==> config.mk <==
export PLATFORM = asap7
export DESIGN_NAME = board_level_data_block_receiver
export DESIGN_NICKNAME = d
export VERILOG_FILES = /design/src/rtl/board_level_data_block_receiver_pkg.sv /design/src/rtl/board_level_data_block_receiver.sv
export SDC_FILE = /design/constraint.sdc
export NUM_CORES = 1
export LEC_CHECK = 0
export BUFFER_PORTS_ARGS = -buffer_cell BUFx4_ASAP7_75t_R
export CAP_MARGIN = 20
export CORE_MARGIN = 1
export CORE_UTILIZATION = 25
export CORNER = BC
export DETAILED_ROUTE_END_ITERATION = 6
export HOLD_SLACK_MARGIN = 8.0
export SLEW_MARGIN = 20
export SYNTH_ARGS = -nofsm -noshare
export SYNTH_HDL_FRONTEND = slang
export SYNTH_SLANG_ARGS = --single-unit
==> constraint.sdc <==
# times in ps, capacitances in fF
create_clock -name clk -period 551 [get_ports clk]
set_input_delay 55.1 -clock clk [delete_from_list [all_inputs] [get_ports clk]]
set_output_delay 55.1 -clock clk [all_outputs]
set_load 2 [all_outputs]
==> src/rtl/board_level_data_block_receiver_pkg.sv <==
// Shared definitions for the block receiver: FSM state encodings, byte-event
// codes and small elaboration-time helpers.
package board_level_data_block_receiver_pkg;

  localparam logic [1:0] ST_IDLE    = 2'd0;
  localparam logic [1:0] ST_RECV    = 2'd1;
  localparam logic [1:0] ST_DISCARD = 2'd2;

  typedef enum logic [1:0] {
    EV_NONE  = 2'd0,
    EV_START = 2'd1,
    EV_END   = 2'd2,
    EV_BYTE  = 2'd3
  } event_e;

  // A start marker wins over an end marker raised in the same event.
  function automatic event_e decode_event(input logic valid,
                                          input logic frame_start,
                                          input logic frame_end);
    event_e ev;
    if (!valid)           ev = EV_NONE;
    else if (frame_start) ev = EV_START;
    else if (frame_end)   ev = EV_END;
    else                  ev = EV_BYTE;
    return ev;
  endfunction

  function automatic int clog2(input int value);
    int res;
    res = 0;
    while ((1 << res) < value) res++;
    return res;
  endfunction

endpackage

==> src/rtl/board_level_data_block_receiver.sv <==
// Reassembles BYTE_N-byte blocks from the byte-event stream and presents them
// on a valid/ready holding register, flagging malformed and dropped frames.
module board_level_data_block_receiver
  import board_level_data_block_receiver_pkg::*;
#(
  parameter int BYTE_N    = 8,
  parameter int ERR_CNT_W = 8
) (
  input  logic                 clk,
  input  logic                 rst_n,
  input  logic                 rx_valid,
  input  logic                 rx_frame_start,
  input  logic                 rx_frame_end,
  input  logic [7:0]           rx_data,
  output logic [BYTE_N*8-1:0]  data,
  output logic                 valid,
  input  logic                 ready,
  output logic                 frame_error,
  output logic                 overflow,
  output logic [ERR_CNT_W-1:0] err_cnt
);

  localparam int DW    = BYTE_N * 8;
  localparam int CNT_W = clog2(BYTE_N) + 1;
  localparam logic [CNT_W-1:0] CNT_FULL = CNT_W'(BYTE_N);

  logic [1:0]           state_q, state_d;
  logic [CNT_W-1:0]     cnt_q, cnt_d;
  logic [DW-1:0]        sreg_q, sreg_d;
  logic [DW-1:0]        data_q, data_d;
  logic                 valid_q, valid_d;
  logic                 ferr_q, ferr_d;
  logic                 ovf_q, ovf_d;
  logic [ERR_CNT_W-1:0] errcnt_q, errcnt_d;

  event_e ev;
  logic   commit;
  logic   accept;

  always_comb begin
    // NOTE: every signal driven here gets a default first, so no path leaves one unassigned (no latches).
    state_d = state_q;
    cnt_d   = cnt_q;
    sreg_d  = sreg_q;
    ferr_d  = 1'b0;
    commit  = 1'b0;
    ev      = decode_event(rx_valid, rx_frame_start, rx_frame_end);

    case (state_q)
      ST_IDLE: begin
        if (ev == EV_START) begin
          state_d = ST_RECV;
          cnt_d   = '0;
        end
      end
      ST_RECV: begin
        case (ev)
          EV_BYTE: begin
            if (cnt_q == CNT_FULL) begin
              ferr_d  = 1'b1;
              state_d = ST_DISCARD;
            end else begin
              sreg_d = {rx_data, sreg_q[DW-1:8]};
              cnt_d  = cnt_q + CNT_W'(1);
            end
          end
          EV_END: begin
            state_d = ST_IDLE;
            if (cnt_q == CNT_FULL) commit = 1'b1;
            else                   ferr_d = 1'b1;
          end
          EV_START: begin
            ferr_d = 1'b1;
            cnt_d  = '0;
          end
          default: ;
        endcase
      end
      ST_DISCARD: begin
        // The error was already reported on the surplus byte; stay quiet here.
        if (ev == EV_END) begin
          state_d = ST_IDLE;
        end else if (ev == EV_START) begin
          state_d = ST_RECV;
          cnt_d   = '0;
        end
      end
      default: state_d = ST_IDLE;
    endcase
  end

  // Output holding register: a commit may refill it in the same cycle it drains.
  always_comb begin
    accept   = valid_q && ready;
    data_d   = data_q;
    valid_d  = valid_q && !accept;
    ovf_d    = 1'b0;
    if (commit) begin
      if (!valid_q || accept) begin
        data_d  = sreg_q;
        valid_d = 1'b1;
      end else begin
        ovf_d = 1'b1;
      end
    end
    errcnt_d = errcnt_q;
    if ((ferr_d || ovf_d) && (errcnt_q != '1)) errcnt_d = errcnt_q + ERR_CNT_W'(1);
  end

  // NOTE: state registers use non-blocking assignments so all flops update together at the edge.
  always_ff @(posedge clk or negedge rst_n) begin
    if (!rst_n) begin
      state_q  <= ST_IDLE;
      cnt_q    <= '0;
      sreg_q   <= '0;
      data_q   <= '0;
      valid_q  <= 1'b0;
      ferr_q   <= 1'b0;
      ovf_q    <= 1'b0;
      errcnt_q <= '0;
    end else begin
      state_q  <= state_d;
      cnt_q    <= cnt_d;
      sreg_q   <= sreg_d;
      data_q   <= data_d;
      valid_q  <= valid_d;
      ferr_q   <= ferr_d;
      ovf_q    <= ovf_d;
      errcnt_q <= errcnt_d;
    end
  end

  assign data        = data_q;
  assign valid       = valid_q;
  assign frame_error = ferr_q;
  assign overflow    = ovf_q;
  assign err_cnt     = errcnt_q;

endmodule

==> impl_metrics.py <==
metrics = {
    "status": {
        "status": "finished clean",
    },
    "yosys": {
        "yosysTopAreaCellShare": 0.577,
        "synth-simple-area-share": 0.158,
        "yosysMostFrequentCell": "DFFASRHQNx1",
        "synthArstFlopShare": 1.00,
        "ys_ff_latch": 145,
        "seq_area_frac_synth": 0.577,
        "synth_comb_area_leader": "compound AO/OA/AOI/OAI gates",
        "synth_compound_area_frac": 0.170,
        "synth_cells": 585,
        "netlist-cell-type-count": 33,
        "synthAdderAreaFrac": 0,
        "synth_xor_area_frac": 0.00888,
        "syn_area_um2": 95.2,
        "synth_largest_area_cell": "DFFASRHQNx1",
        "ys_top_cells_by_area": "DFFASRHQNx1 58%, OA21x2 7.3%, AOI21x1 6.9%",
        "netlist_top_cells_count": "145 x DFFASRHQNx1, 88 x INVx1, 68 x OA21x2",
        "ys.warnings.count": 1,
        "ys.flop_type": "DFFASRHQNx1",
        "avgSynthCellArea_um2": 0.163,
    },
    "cells_and_area": {
        "final_cells": 976,
        "fillers": 1706,
        "layout-drive-gt1-share": 0.338,
        "postLayoutCellArea_um2": 118,
        "syn_to_final_growth_pct": 24.4,
        "post-route-util": 0.318,
        "diodes": 0,
        "fin_nets": 835,
    },
    "sta": {
        "finalCritPeriodShare": 0.544,
        "fin_skew_ps": 4.69,
        "finalWorstSetupSlack_ps": 251,
        "final_max_slew_viol_count": 0,
        "period_minus_slack_ps": 300,
        "whs_ps": 13.6,
        "worst_pin_slew_ps": 242,
        "relSlewSlack": 0.244,
        "setup_viol": 0,
        "rsz0062_at_grt": "false",
        "tns_ps": 0,
        "hold_viol_final": 0,
        "fmax_mhz": 3340,
    },
    "placement": {
        "numPortBuffers": 88,
        "place_ws_ps": 247,
        "gp_congestion": 0.512,
        "placed_area_um2": 111,
        "dp_cells": 935,
        "hpwl_mm": 1.19,
    },
    "clock_tree": {
        "cts_buffers": 17,
        "clk_latency_ps": 65,
        "cts.repair.resized": 0,
        "cts_setup_buffers": 0,
        "cts_hold_buffers": 8,
        "htreeDepth": 4,
        "cts_tree": "done",
        "clockRootBuffer": "BUFx4",
        "cts.sinks": 145,
        "clkTransAtPathRegs_ps": 14,
        "clockBufferDepth": 2,
    },
    "global_routing": {
        "m4_usage": 0.0214,
        "use_m3": 0.0931,
        "grt_pass1_vias": 5219,
        "grt_use_total": 0.0478,
        "grt_overflow": 0,
        "grt_pass1_wl_mm": 2.75,
        "grt_max_degree": 84,
        "gr-max-usage-layer": "M2",
        "grt_use_m2": 0.106,
    },
    "detailed_routing": {
        "dr.pass1.iters": 3,
        "wl_per_cell_um": 1.77,
        "drc_errors": 0,
        "wirelength_mm": 1.73,
        "via_count": 5668,
        "drt_iter0_markers": 177,
        "viasPerCell": 5.81,
        "drtAntennaViolNets": 0,
    },
    "hold_path": {
        "min_path_type": "primary input to async pin",
    },
    "floorplanning": {
        "boundaryPins": 89,
        "row_count": 71,
        "core_area_um2": 373,
        "die-height_um": 21.5,
        "die_area_um2": 463,
        "initial_core_util": 0.255,
        "die_x_um": 21.5,
    },
    "worst_setup_path": {
        "arrival_ps": 348,
        "required_ps": 600,
        "cp-end-kind": "flop",
        "crit_fanout": 51,
        "crit_type": "flop to flop",
        "start_kind": "flop",
    },
    "pwr": {
        "power.density_mw_per_mm2": 8100,
        "total_power_mw": 0.959,
        "peakVddDrop_v": 0.00249,
        "p_leak_nw": 63.8,
    },
    "job": {
        "max-cap-violations": 0,
    },
}
-- worst max-delay path, stage by stage (launching register included) --
cell         delay (ps)
DFFASRHQNx1          52
INVx1                14
AND3x2               33
AND5x2               94
BUFx3                48
OA21x2               22
-- power by group --
part	internal, mW	switching [mW]	total (mW)
Clock	0.203	0.194	0.397
Combinational	0.0661	0.0648	0.131
Sequential	0.367	0.0640	0.431
Total	0.637	0.323	0.959
-- final timing paths --
check                      depth (start not counted)      startpoint          end  slack (ps)
min in group clk                                   2  rx_frame_start  frame_error          15
setup reg to reg                                   5      state_q[0]     data[32]         251
hold / removal                                     2           rst_n      data[6]          14
hold reg to reg                                    1      err_cnt[7]   err_cnt[7]          40
max in group asynchronous                          3           rst_n     data[52]         386
setup / recovery                                   5      state_q[0]     data[32]         251
-- metal layers --
layer  vias up  routed length [um]
M2        3235                 685
M5           0                  52
M1        2151                   -
M6           0                   0
M4          62                 125
M3         220                 869
M7           -                   0
-- flip-flops by register name (all words and copies together), names as in the netlist --
signal	count
err_cnt	8
cnt_q	4
valid	1
frame_error	1
overflow	1
sreg_q	64
data	64
state_q	2
-- cells by family (layout without fill, tap and decap cells) --
kind of cell    count (synthesis)  after routing
xor+xnor                        5              5
buf+inv                       119            224
flops                         145            145
compound gates                149            149
simple gates                  166            166
other cells                     1            145
-- layout make-up --
cell class / count / area, um^2 / share of cell area
tie cells: 145 / 6.34 / 0.0535
repair buffers: 103 / 10.3 / 0.0868
clock inverters: 14 / 3.05 / 0.0257
clock buffers: 18 / 3.54 / 0.0299
well taps: 142 / 4.14 / 0.0349
flip-flops and latches: 145 / 55.0 / 0.464
inverters: 89 / 3.91 / 0.0330
multi-input cells: 320 / 32.3 / 0.272
-- cell usage in the layout (no fill, tap or decap), types with 7 or more instances in the layout --
cell type | netlist | routed
AND2x2 | 58 | 58
TIEHIx1 | 1 | 145
INVx1 | 88 | 88
BUFx4 | 0 | 89
BUFx2 | 8 | 9
OA21x2 | 68 | 68
NAND2x1 | 67 | 67
BUFx10 | 0 | 16
AO21x1 | 15 | 15
AOI21x1 | 56 | 56
NOR2x1 | 13 | 13
AND3x1 | 7 | 7
DFFASRHQNx1 | 145 | 145
Note: power is estimated with default switching activity, not from simulation.
